===== src/rtl/fifo_pkg.sv =====
// Shared helpers and defaults for the FIFO family: sizing functions and
// the wrap-around pointer increment used by both read and write pointers.
package fifo_pkg;

  localparam int DEF_WIDTH  = 4;
  localparam int DEF_LENGTH = 4;

  // Width needed to hold an occupancy value in 0..len.
  function automatic int cnt_w(input int len);
    return $clog2(len + 1);
  endfunction

  function automatic int ptr_w(input int len);
    return (len > 1) ? $clog2(len) : 1;
  endfunction

  // Explicit modulo so non-power-of-two depths wrap at len-1, not at 2^n-1.
  function automatic int unsigned ptr_next(input int unsigned p, input int unsigned len);
    return (p == len - 1) ? 0 : p + 1;
  endfunction

endpackage


===== src/rtl/fifo_thresh_if.sv =====
// Push/pop bus of the threshold FIFO; the producer/consumer side is the
// master, the FIFO itself is the slave.
interface fifo_thresh_if
  import fifo_pkg::*;
#(
  parameter int width  = DEF_WIDTH,
  parameter int length = DEF_LENGTH
);
  localparam int CW = cnt_w(length);

  logic             push;
  logic             pop;
  logic [width-1:0] data;
  logic             clr_err;
  logic [width-1:0] out;
  logic             full;
  logic             empty;
  logic             almost_full;
  logic             almost_empty;
  logic [CW-1:0]    count;
  logic             overflow;
  logic             underflow;

  modport master (
    output push, pop, data, clr_err,
    input  out, full, empty, almost_full, almost_empty, count, overflow, underflow
  );

  modport slave (
    input  push, pop, data, clr_err,
    output out, full, empty, almost_full, almost_empty, count, overflow, underflow
  );

endinterface


===== src/rtl/fifo_ptr.sv =====
// Wrap-around pointer register covering 0..length-1, advanced by inc.
module fifo_ptr
  import fifo_pkg::*;
#(
  parameter int length = DEF_LENGTH
) (
  input  logic                      clk,
  input  logic                      rstn,
  input  logic                      inc,
  output logic [ptr_w(length)-1:0]  ptr
);
  localparam int PW = ptr_w(length);

  logic [PW-1:0] ptr_q;
  logic [PW-1:0] ptr_d;

  always_comb begin
    ptr_d = ptr_q;
    if (inc) ptr_d = PW'(ptr_next(32'(ptr_q), length));
  end

  always_ff @(posedge clk) begin
    if (!rstn) ptr_q <= '0;
    else       ptr_q <= ptr_d;
  end

  assign ptr = ptr_q;

endmodule


===== src/rtl/fifo_thresh.sv =====
// Single-clock FWFT FIFO of arbitrary depth with occupancy count,
// almost-full/empty thresholds and sticky overflow/underflow flags.
module fifo_thresh
  import fifo_pkg::*;
#(
  parameter int width    = DEF_WIDTH,
  parameter int length   = DEF_LENGTH,
  parameter int af_level = 3,
  parameter int ae_level = 1
) (
  input  logic          clk,
  input  logic          rstn,
  fifo_thresh_if.slave  bus
);
  localparam int CW = cnt_w(length);
  localparam int PW = ptr_w(length);

  if (length < 2) begin : g_bad_length
    $fatal(1, "fifo_thresh: length must be >= 2");
  end
  if (af_level < 1 || af_level > length) begin : g_bad_af
    $fatal(1, "fifo_thresh: af_level must be in 1..length");
  end
  if (ae_level < 0 || ae_level >= length) begin : g_bad_ae
    $fatal(1, "fifo_thresh: ae_level must be in 0..length-1");
  end

  logic [width-1:0] mem [length];
  logic [PW-1:0]    rd_ptr;
  logic [PW-1:0]    wr_ptr;
  logic [CW-1:0]    count_q, count_d;
  logic             ovf_q, ovf_d;
  logic             unf_q, unf_d;
  logic             empty, full;
  logic             do_push, do_pop;

  assign empty = (count_q == '0);
  assign full  = (count_q == CW'(length));

  // Push at full is only accepted when a pop frees the head slot in the same
  // edge; pop at empty is always refused, so push+pop on empty is push only.
  assign do_pop  = bus.pop && !empty;
  assign do_push = bus.push && (!full || bus.pop);

  fifo_ptr #(.length(length)) u_rd_ptr (
    .clk  (clk),
    .rstn (rstn),
    .inc  (do_pop),
    .ptr  (rd_ptr)
  );

  fifo_ptr #(.length(length)) u_wr_ptr (
    .clk  (clk),
    .rstn (rstn),
    .inc  (do_push),
    .ptr  (wr_ptr)
  );

  always_ff @(posedge clk) begin
    if (rstn && do_push) mem[wr_ptr] <= bus.data;
  end

  always_comb begin
    count_d = count_q;
    unique case ({do_push, do_pop})
      2'b10:   count_d = count_q + CW'(1);
      2'b01:   count_d = count_q - CW'(1);
      default: count_d = count_q;
    endcase

    ovf_d = ovf_q;
    unf_d = unf_q;
    if (bus.clr_err) begin
      ovf_d = 1'b0;
      unf_d = 1'b0;
    end
    if (bus.push && full && !bus.pop) ovf_d = 1'b1;
    if (bus.pop && empty)             unf_d = 1'b1;
  end

  always_ff @(posedge clk) begin
    if (!rstn) begin
      count_q <= '0;
      ovf_q   <= 1'b0;
      unf_q   <= 1'b0;
    end else begin
      count_q <= count_d;
      ovf_q   <= ovf_d;
      unf_q   <= unf_d;
    end
  end

  assign bus.out          = empty ? '0 : mem[rd_ptr];
  assign bus.full         = full;
  assign bus.empty        = empty;
  assign bus.almost_full  = (count_q >= CW'(af_level));
  assign bus.almost_empty = (count_q <= CW'(ae_level));
  assign bus.count        = count_q;
  assign bus.overflow     = ovf_q;
  assign bus.underflow    = unf_q;

endmodule


===== src/flat_wrapper.sv =====
// flat-port wrapper written by rule: the top's interface ports become plain ports
module fifo_thresh_flat import fifo_pkg::*;
#(
  parameter int width    = DEF_WIDTH,
  parameter int length   = DEF_LENGTH,
  parameter int af_level = 3,
  parameter int ae_level = 1
)
  (clk, rstn, bus_push, bus_pop, bus_data, bus_clr_err, bus_out, bus_full, bus_empty, bus_almost_full, bus_almost_empty, bus_count, bus_overflow, bus_underflow);
  fifo_thresh_if #(.width(width), .length(length)) bus_i ();
  input  logic clk;
  input  logic rstn;
  input wire logic [$bits(bus_i.push)-1:0] bus_push;
  input wire logic [$bits(bus_i.pop)-1:0] bus_pop;
  input wire logic [$bits(bus_i.data)-1:0] bus_data;
  input wire logic [$bits(bus_i.clr_err)-1:0] bus_clr_err;
  output wire logic [$bits(bus_i.out)-1:0] bus_out;
  output wire logic [$bits(bus_i.full)-1:0] bus_full;
  output wire logic [$bits(bus_i.empty)-1:0] bus_empty;
  output wire logic [$bits(bus_i.almost_full)-1:0] bus_almost_full;
  output wire logic [$bits(bus_i.almost_empty)-1:0] bus_almost_empty;
  output wire logic [$bits(bus_i.count)-1:0] bus_count;
  output wire logic [$bits(bus_i.overflow)-1:0] bus_overflow;
  output wire logic [$bits(bus_i.underflow)-1:0] bus_underflow;
  assign bus_i.push = bus_push;
  assign bus_i.pop = bus_pop;
  assign bus_i.data = bus_data;
  assign bus_i.clr_err = bus_clr_err;
  assign bus_out = bus_i.out;
  assign bus_full = bus_i.full;
  assign bus_empty = bus_i.empty;
  assign bus_almost_full = bus_i.almost_full;
  assign bus_almost_empty = bus_i.almost_empty;
  assign bus_count = bus_i.count;
  assign bus_overflow = bus_i.overflow;
  assign bus_underflow = bus_i.underflow;
  fifo_thresh #(.width(width), .length(length), .af_level(af_level), .ae_level(ae_level)) u_core (.clk(clk), .rstn(rstn), .bus(bus_i));
endmodule

===== config.mk =====
export PLATFORM = ihp-sg13g2
export DESIGN_NAME = fifo_thresh_flat
export DESIGN_NICKNAME = d
export VERILOG_FILES = /design/src/rtl/fifo_pkg.sv /design/src/rtl/fifo_thresh_if.sv /design/src/rtl/fifo_ptr.sv /design/src/rtl/fifo_thresh.sv /design/src/flat_wrapper.sv
export SDC_FILE = /design/constraint.sdc
export NUM_CORES = 1
export LEC_CHECK = 0
export ABC_AREA = 0
export BUFFER_PORTS_ARGS = -buffer_cell sg13g2_buf_2
export CAP_MARGIN = 15
export CORE_MARGIN = 20
export CORE_UTILIZATION = 56
export DETAILED_ROUTE_END_ITERATION = 16
export HOLD_SLACK_MARGIN = 0.08
export PLACE_DENSITY = 0.89
export SETUP_SLACK_MARGIN = 0.05
export SLEW_MARGIN = 30
export SYNTH_ARGS = -nofsm -noshare
export SYNTH_HDL_FRONTEND = slang
export SYNTH_SLANG_ARGS = --single-unit

===== constraint.sdc =====
create_clock -name clk -period 1.68 [get_ports clk]
set_clock_uncertainty 0.2 [all_clocks]
set_input_delay 0.504 -clock clk [delete_from_list [all_inputs] [get_ports clk]]
set_output_delay 0.504 -clock clk [all_outputs]
set_load 0.01 [all_outputs]

## After elaboration in Yosys (flattened, before gate mapping)

Memory sizes are Yosys's and may differ from the RTL's. A register that Yosys moved wholly into a read port is not among the register bits.
Cells that the tools add are included.

- Register bits: 9
- RAM bits: 16
- Bits of input ports: 9
- Output and inout port bits: 13
- Logic and storage cells: 42
- Memories kept: 1

- Add/subtract/negate cells: 4
- $lt $le $gt $ge: 2
- Equality and inequality tests: 5
- Multiplexer cells: 11
- Reduce and logical (&&, ||, !) cells: 14

Memory list:

| memory | words | bits a word | read ports | clocked after Yosys merged registers in | wr ports | line | source |
|---|---|---|---|---|---|---|---|
| u_core.mem | 4 | 4 | 1 | 1 | 1 | fifo_thresh.sv:28 | `logic [width-1:0] mem [length];` |

Operator list:

| operator | number |
|---|---|
| $mux 2 | 4 |
| $eq 2x2->1 const B | 3 |
| $logic_and 1x1->1 | 6 |
| $pmux 3 s2 | 1 |
| $reduce_bool 2->1 | 3 |
| $mux 1 | 5 |
| $add 2x1->2 const B | 2 |
| $mux 4 | 1 |
| $add 3x1->3 const B | 1 |
| $eq 3x3->1 const B | 1 |
| $ge 3x2->1 const B | 1 |
| $le 3x1->1 const B | 1 |
| $logic_not 1->1 | 3 |
| $logic_not 3->1 | 1 |
| $sub 3x1->3 const B | 1 |
| $eq 2x1->1 const B | 1 |
| $logic_or 1x1->1 | 1 |

## Logic depth before layout (Yosys ltp)

Gate-level depths: netlist of run 1.

- Word-level depth: 7
- Gate-level depth with buffers: 6
- Mapped depth without buffers: 4

## Cells and area by module

A second synthesis of run 1 with hierarchy kept.

- Cell total of the unflattened synthesis: 114
- Area, all modules: 2474.8 um2

Modules (own cells, without submodules):

| module | instances | cells each | area each (um2) |
|---|---|---|---|
| fifo_thresh | 1 | 96 | 2122.8 |
| fifo_ptr | 2 | 9 | 176.0 |

## Worst setup path before layout of run 1

Ideal clock, no wire load.

- Path kind: input to register
- Start: input bus_pop
- End: memory u_core.mem[0][0] (netlist bit)
- Library setup time: 122 ps
- Arrival time: 1070 ps
- Data required time: 1358 ps
- Setup slack: 289 ps
- Stages on the path: 5
- Buffers on the path: 1
- Cell sequence: nor2_2 -> a21oi_2 -> and4_1 -> buf_1 -> mux2_1

- Cells in the longest elaborated chain, start to end: 5

Ends and longest elaborated chain:

| element | line | source |
|---|---|---|
| from (decl) | flat_wrapper.sv:14 | `input wire logic [$bits(bus_i.pop)-1:0] bus_pop;` |
| $logic_or 1x1->1 | fifo_thresh.sv:43 | `assign do_push = bus.push && (!full \|\| bus.pop);` |
| $logic_and 1x1->1 | fifo_thresh.sv:43 |  |
| $logic_and 1x1->1 | fifo_thresh.sv:60 | `if (rstn && do_push) mem[wr_ptr] <= bus.data;` |
| $mux 1 | fifo_thresh.sv:60 |  |
| $mux 1 (implied by the code) | fifo_thresh.sv:60 |  |
| to (decl) | fifo_thresh.sv:28 |  |

No other way between the ends.

==> results of run 1 <==
-- placed cells by master, fill, tap and decap left out --
cell       n
a22oi_1    2
nor2b_2    1
dfrbpq_2   3
a21oi_1    4
nor2b_1    8
nand2_1    4
xor2_1     1
dfrbpq_1  24
nor2_2     1
and2_1     5
nor2_1     1
o21ai_1    6
nand3_1    2
a221oi_1   1
mux2_1    16
and4_1     1
nor3_1     1
nand4_1    2
and3_1     2
mux4_1     4
nor3_2     1
buf_2     29
inv_1      6
buf_1      8
nand2b_1   2
nand3b_1   2
a21oi_2    1
tiehi     27
a21o_1     1
xnor2_1    3
inv_2      1
-- worst max path at each step --
| stage | start | end | slack [ps] | cells after the start |
|---|---|---|---|---|
| floorplan | bus_pop | u_core.mem[0][0]$_DFFE_PP_ | 290 | 5 |
| global placement | bus_pop | u_core.mem[0][2]$_DFFE_PP_ | 110 | 5 |
| detailed placement | bus_pop | u_core.mem[0][0]$_DFFE_PP_ | 80 | 5 |
| CTS | u_core.bus.count[2]$_SDFFE_PN0P_ | bus_full | 70 | 3 |
| global route | flop | bus_out[3] | 30 | 3 |
| finish | flop | bus_out[3] | 100 | 3 |
-- critical path, cell delays in order (launching register included) --
cell	delay [ps]
dfrbpq_2	260
mux4_1	250
nor2b_1	80
buf_2	80
-- what timing repair did --
| action | 4_1_cts | 5_1_grt |
|---|---|---|
| endpoints found under the setup margin | 4 | 5 |
| pin swaps | 1 | 0 |
| setup buffers | 3 | 2 |
| gates resized for setup | 1 | 2 |
-- cell families (layout without fill, tap and decap cells) --
family	count (synthesis)	in the layout	synth area share
AO/OA/AOI/OAI	15	15	0.0641
XOR/XNOR	4	4	0.0241
buffers and inverters	12	44	0.0392
flip-flops	27	27	0.550
multiplexers	20	20	0.184
other	1	27	0.00302
AND/OR/NAND/NOR	33	33	0.136
-- per-layer routing --
layer | track usage | up-vias
Metal4 | 0.00223 | 0
Metal1 | - | 506
Metal3 | 0.0754 | 12
Metal5 | 0 | -
Metal2 | 0.150 | 411
-- flip-flops by register name (all words and copies together) (netlist names), named ones only --
signal	cells
u_core.u_wr_ptr.ptr	2
u_core.mem	16
u_core.bus.count	3
u_core.bus.underflow	1
u_core.bus.overflow	1
u_core.u_rd_ptr.ptr	2
-- area by class of cell --
cell class	count	share of cell area
Sequential cell	27	0.463
Multi-Input combinational cell	72	0.342
Timing Repair Buffer	32	0.0962
Tie cell	27	0.0684
Clock buffer	5	0.0158
Inverter	6	0.0120
Clock inverter	1	0.00190
-- per-stage QoR --
stage	setup slack, ps	utilization	cell area (sq um)	power (W)
floorplan	289	-	2590	0.00121
global placement	106	0.702	2770	0.00126
detailed placement	82.2	0.702	2770	0.00127
CTS	71.3	0.722	2850	0.00145
global route	33.8	0.726	2870	0.00150
finish	98.1	0.726	2870	0.00144
-- power by group --
part	switching, W	internal, W
combinational	0.0000703	0.000122
sequential	0.0000470	0.00102
clock	0.000126	0.0000617
==> results.yml, run 1 <==
route:
  detail_route.wirelength.metal2_mm: 2.40
  metal3RoutedLength_mm: 1.60
  vias: 929
  routed_wirelength_mm: 4.07
  vias_per_cell: 5.46
  drc: 0
  detailedRoute.firstPassIterationCount: 4
  detail-route-antenna-nets: 0
  initialDrtViolationCount: 46
  drt-wirelength-per-cell_um: 23.9
  route.metal4.wl_um: 73
  maxUsedRoutingLayer: "Metal4"
placement:
  gp_congestion: 0.474
  cell_count_after_placement: 159
  count_of_buffers_inserted_at_the_top_level_ports: 21
  dpl_wire_length_mm: 3.10
layout:
  finalNetCount: 180
  area_occupied_by_registers_sq_um: 1330
  area_growth_pct: 19.2
  antenna-diode-count: 0
  share_of_layout_cells_above_drive_strength_1: 0.218
  fillCellCount: 186
  layoutNonFillerInstCount: 170
  multi_input_area_sq_um: 982
die:
  std_cell_rows: 16
  fp.dieArea_sq_um: 11100
  start_util: 0.609
  die_w_um: 106
  well_tap_count: 0
  core_area_sq_um: 3950
  ioPinCount: 22
  floorplan.die.height_um: 106
synth:
  synth.most_common_cell: "dfrbpq_1"
  avgSynthCellArea_sq_um: 21.5
  synth_top_cells_by_area: "dfrbpq_1, mux2_1, mux4_1"
  post_synth_instance_area_sq_um: 2410
  post-synth-top-area-cell: "dfrbpq_1"
  synth.top_cells.by_count: "dfrbpq_1, mux2_1, nor2b_1"
  area_share_of_the_largest_cell_type_after_synthesis: 0.550
  synth-main-ff-cell: "dfrbpq_1"
  postSynthCellCount: 112
  yosys_register_bits: 27
  synth_cell_types: 30
  number_of_warning_messages_in_the_yosys_log: 1
  synth_seq_area_share: 0.550
global_routing:
  grt_pass1_vias: 968
  largest_net_degree_at_the_start_of_global_routing: 9
  antenna_found_initial: 0
  global_route_wire_length_before_repair_mm: 6.30
  grt.overflow.total: 0
  grt_use_total: 0.0543
power:
  largest_vdd_supply_drop_uv: 2280
  power.static_leakage_nw: 81.5
  power.density_nw_per_um2: 504
worst_setup_path:
  startpoint_type: "flop"
  path_class: "reg -> out"
  worst_r2r_path_depth: 5
  timing.critical_path.required_ps: 980
  worstReg2RegEnd: "u_core.mem[0][3]$_DFFE_PP_"
  worst-r2r-setup-slack_ps: 320
  crit_fanout: 4
  timing.rr.start: "u_core.bus.count[2]$_SDFFE_PN0P_"
  cp-end-kind: "primary output"
  critPathArrivalTime_ps: 880
clock_tree:
  cts-buffers-inserted: 5
  tritoncts: "done"
  number_of_sinks_handled_by_clock_tree_synthesis: 27
  ctsHtreeMaxLevel: 2
  clkSlewWorstSetupHoldPaths_ps: 70
  cts_hold_buffers_added: 0
  max-clock-path-buffers: 2
  cts-root-buf: "buf_2"
  clock_latency_ps: 210
timing:
  rsz0062_at_grt: "yes"
  setup_tns_ps: 0
  worst-slew-pin-transition_ps: 223
  hold_ws_ps: 129
  final_max_slew_viol_count: 0
  max_freq_mhz: 632
  timing.final.crit_period_ps: 1580
  hold_viol_final: 0
  max-slew-margin-rel: 0.911
  final_min_period_over_clock_period: 0.942
  setup_viol: 0
  pins_over_their_fanout_limit: 0
run:
  cap_viol_max_count: 0
hold_path:
  worst_hold_path.num_cells: 1
  timing.hold.worst_endpoint: "u_core.mem[2][1]$_DFFE_PP_"
  hold_path_class: "reg -> reg"
  min-delay-start: "u_core.mem[2][1]$_DFFE_PP_"
outcome:
  status: "complete, no violations"
(Power assumes the default switching activity.)
==> inputs of run 2 (changes only) <==
CORE_UTILIZATION = 57   (was 56)
CTS_BUF_LIST = sg13g2_buf_8   (was unset)
PLACE_DENSITY = 0.9   (was 0.89)
==> run 2 against run 1 <==
Global-route usage rose by 0.31 points. Routed wire length fell by 0.39%. Hold slack got worse by 9.3 ps. Clock power rose by 97%. Register-to-register slack got worse by 80 ps. Sequential cell count did not move. Maximum frequency rose by 4.2%. Final cell count fell by 2.4%. Largest cell class unchanged. Highest routed layer unchanged.
==> results.yml, run 2 (synthesized netlist as in run 1, its figures left out) <==
die:
  std_cell_rows: 16
  start_util: 0.614
  well_tap_count: 0
  fp.dieArea_sq_um: 11000
  die_w_um: 105
  ioPinCount: 22
  floorplan.die.height_um: 105
  core_area_sq_um: 3920
timing:
  hold_ws_ps: 119
  max_freq_mhz: 658
  hold_viol_final: 0
  setup_viol: 0
  worst-slew-pin-transition_ps: 276
  pins_over_their_fanout_limit: 0
  final_min_period_over_clock_period: 0.904
  max-slew-margin-rel: 0.890
  rsz0062_at_grt: "no"
  timing.final.crit_period_ps: 1520
  setup_ws_ps: 161
  setup_tns_ps: 0
  final_max_slew_viol_count: 0
route:
  initialDrtViolationCount: 63
  drt-wirelength-per-cell_um: 24.4
  drc: 0
  vias_per_cell: 5.61
  detailedRoute.firstPassIterationCount: 4
  detail-route-antenna-nets: 0
  vias: 932
  routed_wirelength_mm: 4.05
outcome:
  status: "complete, no violations"
global_routing:
  grt.overflow.total: 0
  grtUsagemetal3: 0.0790
  grt_pass1_vias: 985
  global_route_wire_length_before_repair_mm: 6.65
  largest_net_degree_at_the_start_of_global_routing: 9
  grt_use_total: 0.0574
  gr_util_metal2: 0.162
  antenna_found_initial: 0
  grt_most_used_layer: "Metal2"
  global_route.usage.metal4: 0
hold_path:
  min-delay-start: "u_core.mem[1][1]$_DFFE_PP_"
  worst_hold_path.num_cells: 1
  timing.hold.worst_endpoint: "u_core.mem[1][1]$_DFFE_PP_"
  hold_path_class: "reg -> reg"
worst_setup_path:
  worstReg2RegEnd: "u_core.mem[0][0]$_DFFE_PP_"
  crit_fanout: 4
  worst-r2r-setup-slack_ps: 240
  timing.rr.start: "u_core.bus.count[1]$_SDFFE_PN0P_"
  startpoint_type: "flop"
  cp-end-kind: "primary output"
  worst_r2r_path_depth: 5
  timing.critical_path.required_ps: 980
  path_class: "reg -> out"
  critPathArrivalTime_ps: 810
layout:
  finish.instance_area_sq_um: 2920
  layout_commonest_cell: "tiehi"
  area_growth_pct: 21.3
  most_frequent_cells_in_the_layout: "tiehi, dfrbpq_1, buf_2"
  utilization: 0.745
  regMostFlops: "u_core.mem"
  number_of_flip_flops_under_the_largest_register_name: 16
  finalNetCount: 176
  share_of_layout_cells_above_drive_strength_1: 0.205
  antenna-diode-count: 0
clock_tree:
  max-clock-path-buffers: 2
  tritoncts: "done"
  number_of_sinks_handled_by_clock_tree_synthesis: 27
  ctsHtreeMaxLevel: 2
  cts-buffers-inserted: 5
  cts-root-buf: "buf_8"
  cts_hold_buffers_added: 0
  clkSlewWorstSetupHoldPaths_ps: 30
  clock_latency_ps: 140
run:
  cap_viol_max_count: 0
power:
  internal_power_w: 0.00137
  power.share.sequential: 0.657
  largest_vdd_supply_drop_uv: 7340
  power_frac_clock: 0.225
  pwr-share-comb: 0.118
  switchingPower_w: 0.000264
  power.static_leakage_nw: 79.9
  power.density_nw_per_um2: 560
  sw_frac_of_total: 0.161
placement:
  count_of_buffers_inserted_at_the_top_level_ports: 21
  dpl_worst_slack_ps: 94.2
  gp_congestion: 0.474
  dpl_wire_length_mm: 3.23
  place_area_sq_um: 2760
-- run 2: worst max-delay path by stage --
stage	from	endpoint	slack [ps]	cells past startpoint
after floorplan	bus_pop	u_core.mem[0][0]$_DFFE_PP_	290	5
after global placement	bus_pop	u_core.mem[0][2]$_DFFE_PP_	110	5
after detailed placement	bus_pop	u_core.mem[1][2]$_DFFE_PP_	90	6
after CTS	u_core.bus.count[0]$_SDFFE_PN0P_	bus_out[0]	100	3
after global routing	u_core.bus.count[2]$_SDFFE_PN0P_	bus_full	100	3
final	flop	bus_out[0]	160	3
-- run 2: metrics by stage --
step                      power (W)  instances
after floorplan             0.00121        138
final                       0.00164        166
after global routing        0.00169        166
after global placement      0.00125        158
after detailed placement    0.00127        158
after CTS                   0.00164        164
-- run 2: timing repair --
item	CTS	global route
pin swaps	0	1
gates resized for setup	1	0
setup buffers	0	2
endpoints found under the setup margin	1	5
-- run 2: area by class of cell --
class	instances	area, sq um
clock buffers	5	118
tie cells	27	196
clock inverters	1	5.44
flip-flops and latches	27	1320
repair buffers	28	259
fillers	169	1000
inverters	6	34.5
multi-input cells	72	982
-- run 2: worst max-delay path: stages (launching register included) --
cell and delay [ps]:
dfrbpq_2 250, mux4_1 260, nor2b_1 80, buf_2 80
-- run 2: power groups by stage --
stage	Clock, W	Sequential [W]	Combinational (W)
detailed placement	0	0.00108	0.000187
floorplan	0	0.00106	0.000144
CTS	0.000372	0.00108	0.000188
global route	0.000395	0.00109	0.000212
finish	0.000368	0.00108	0.000193
global placement	0	0.00108	0.000178
-- run 2: layer usage --
metal	vias to the layer above	routed length (um)
Metal1	500	-
Metal3	16	1530
Metal4	0	104
Metal2	416	2420
Metal5	-	0
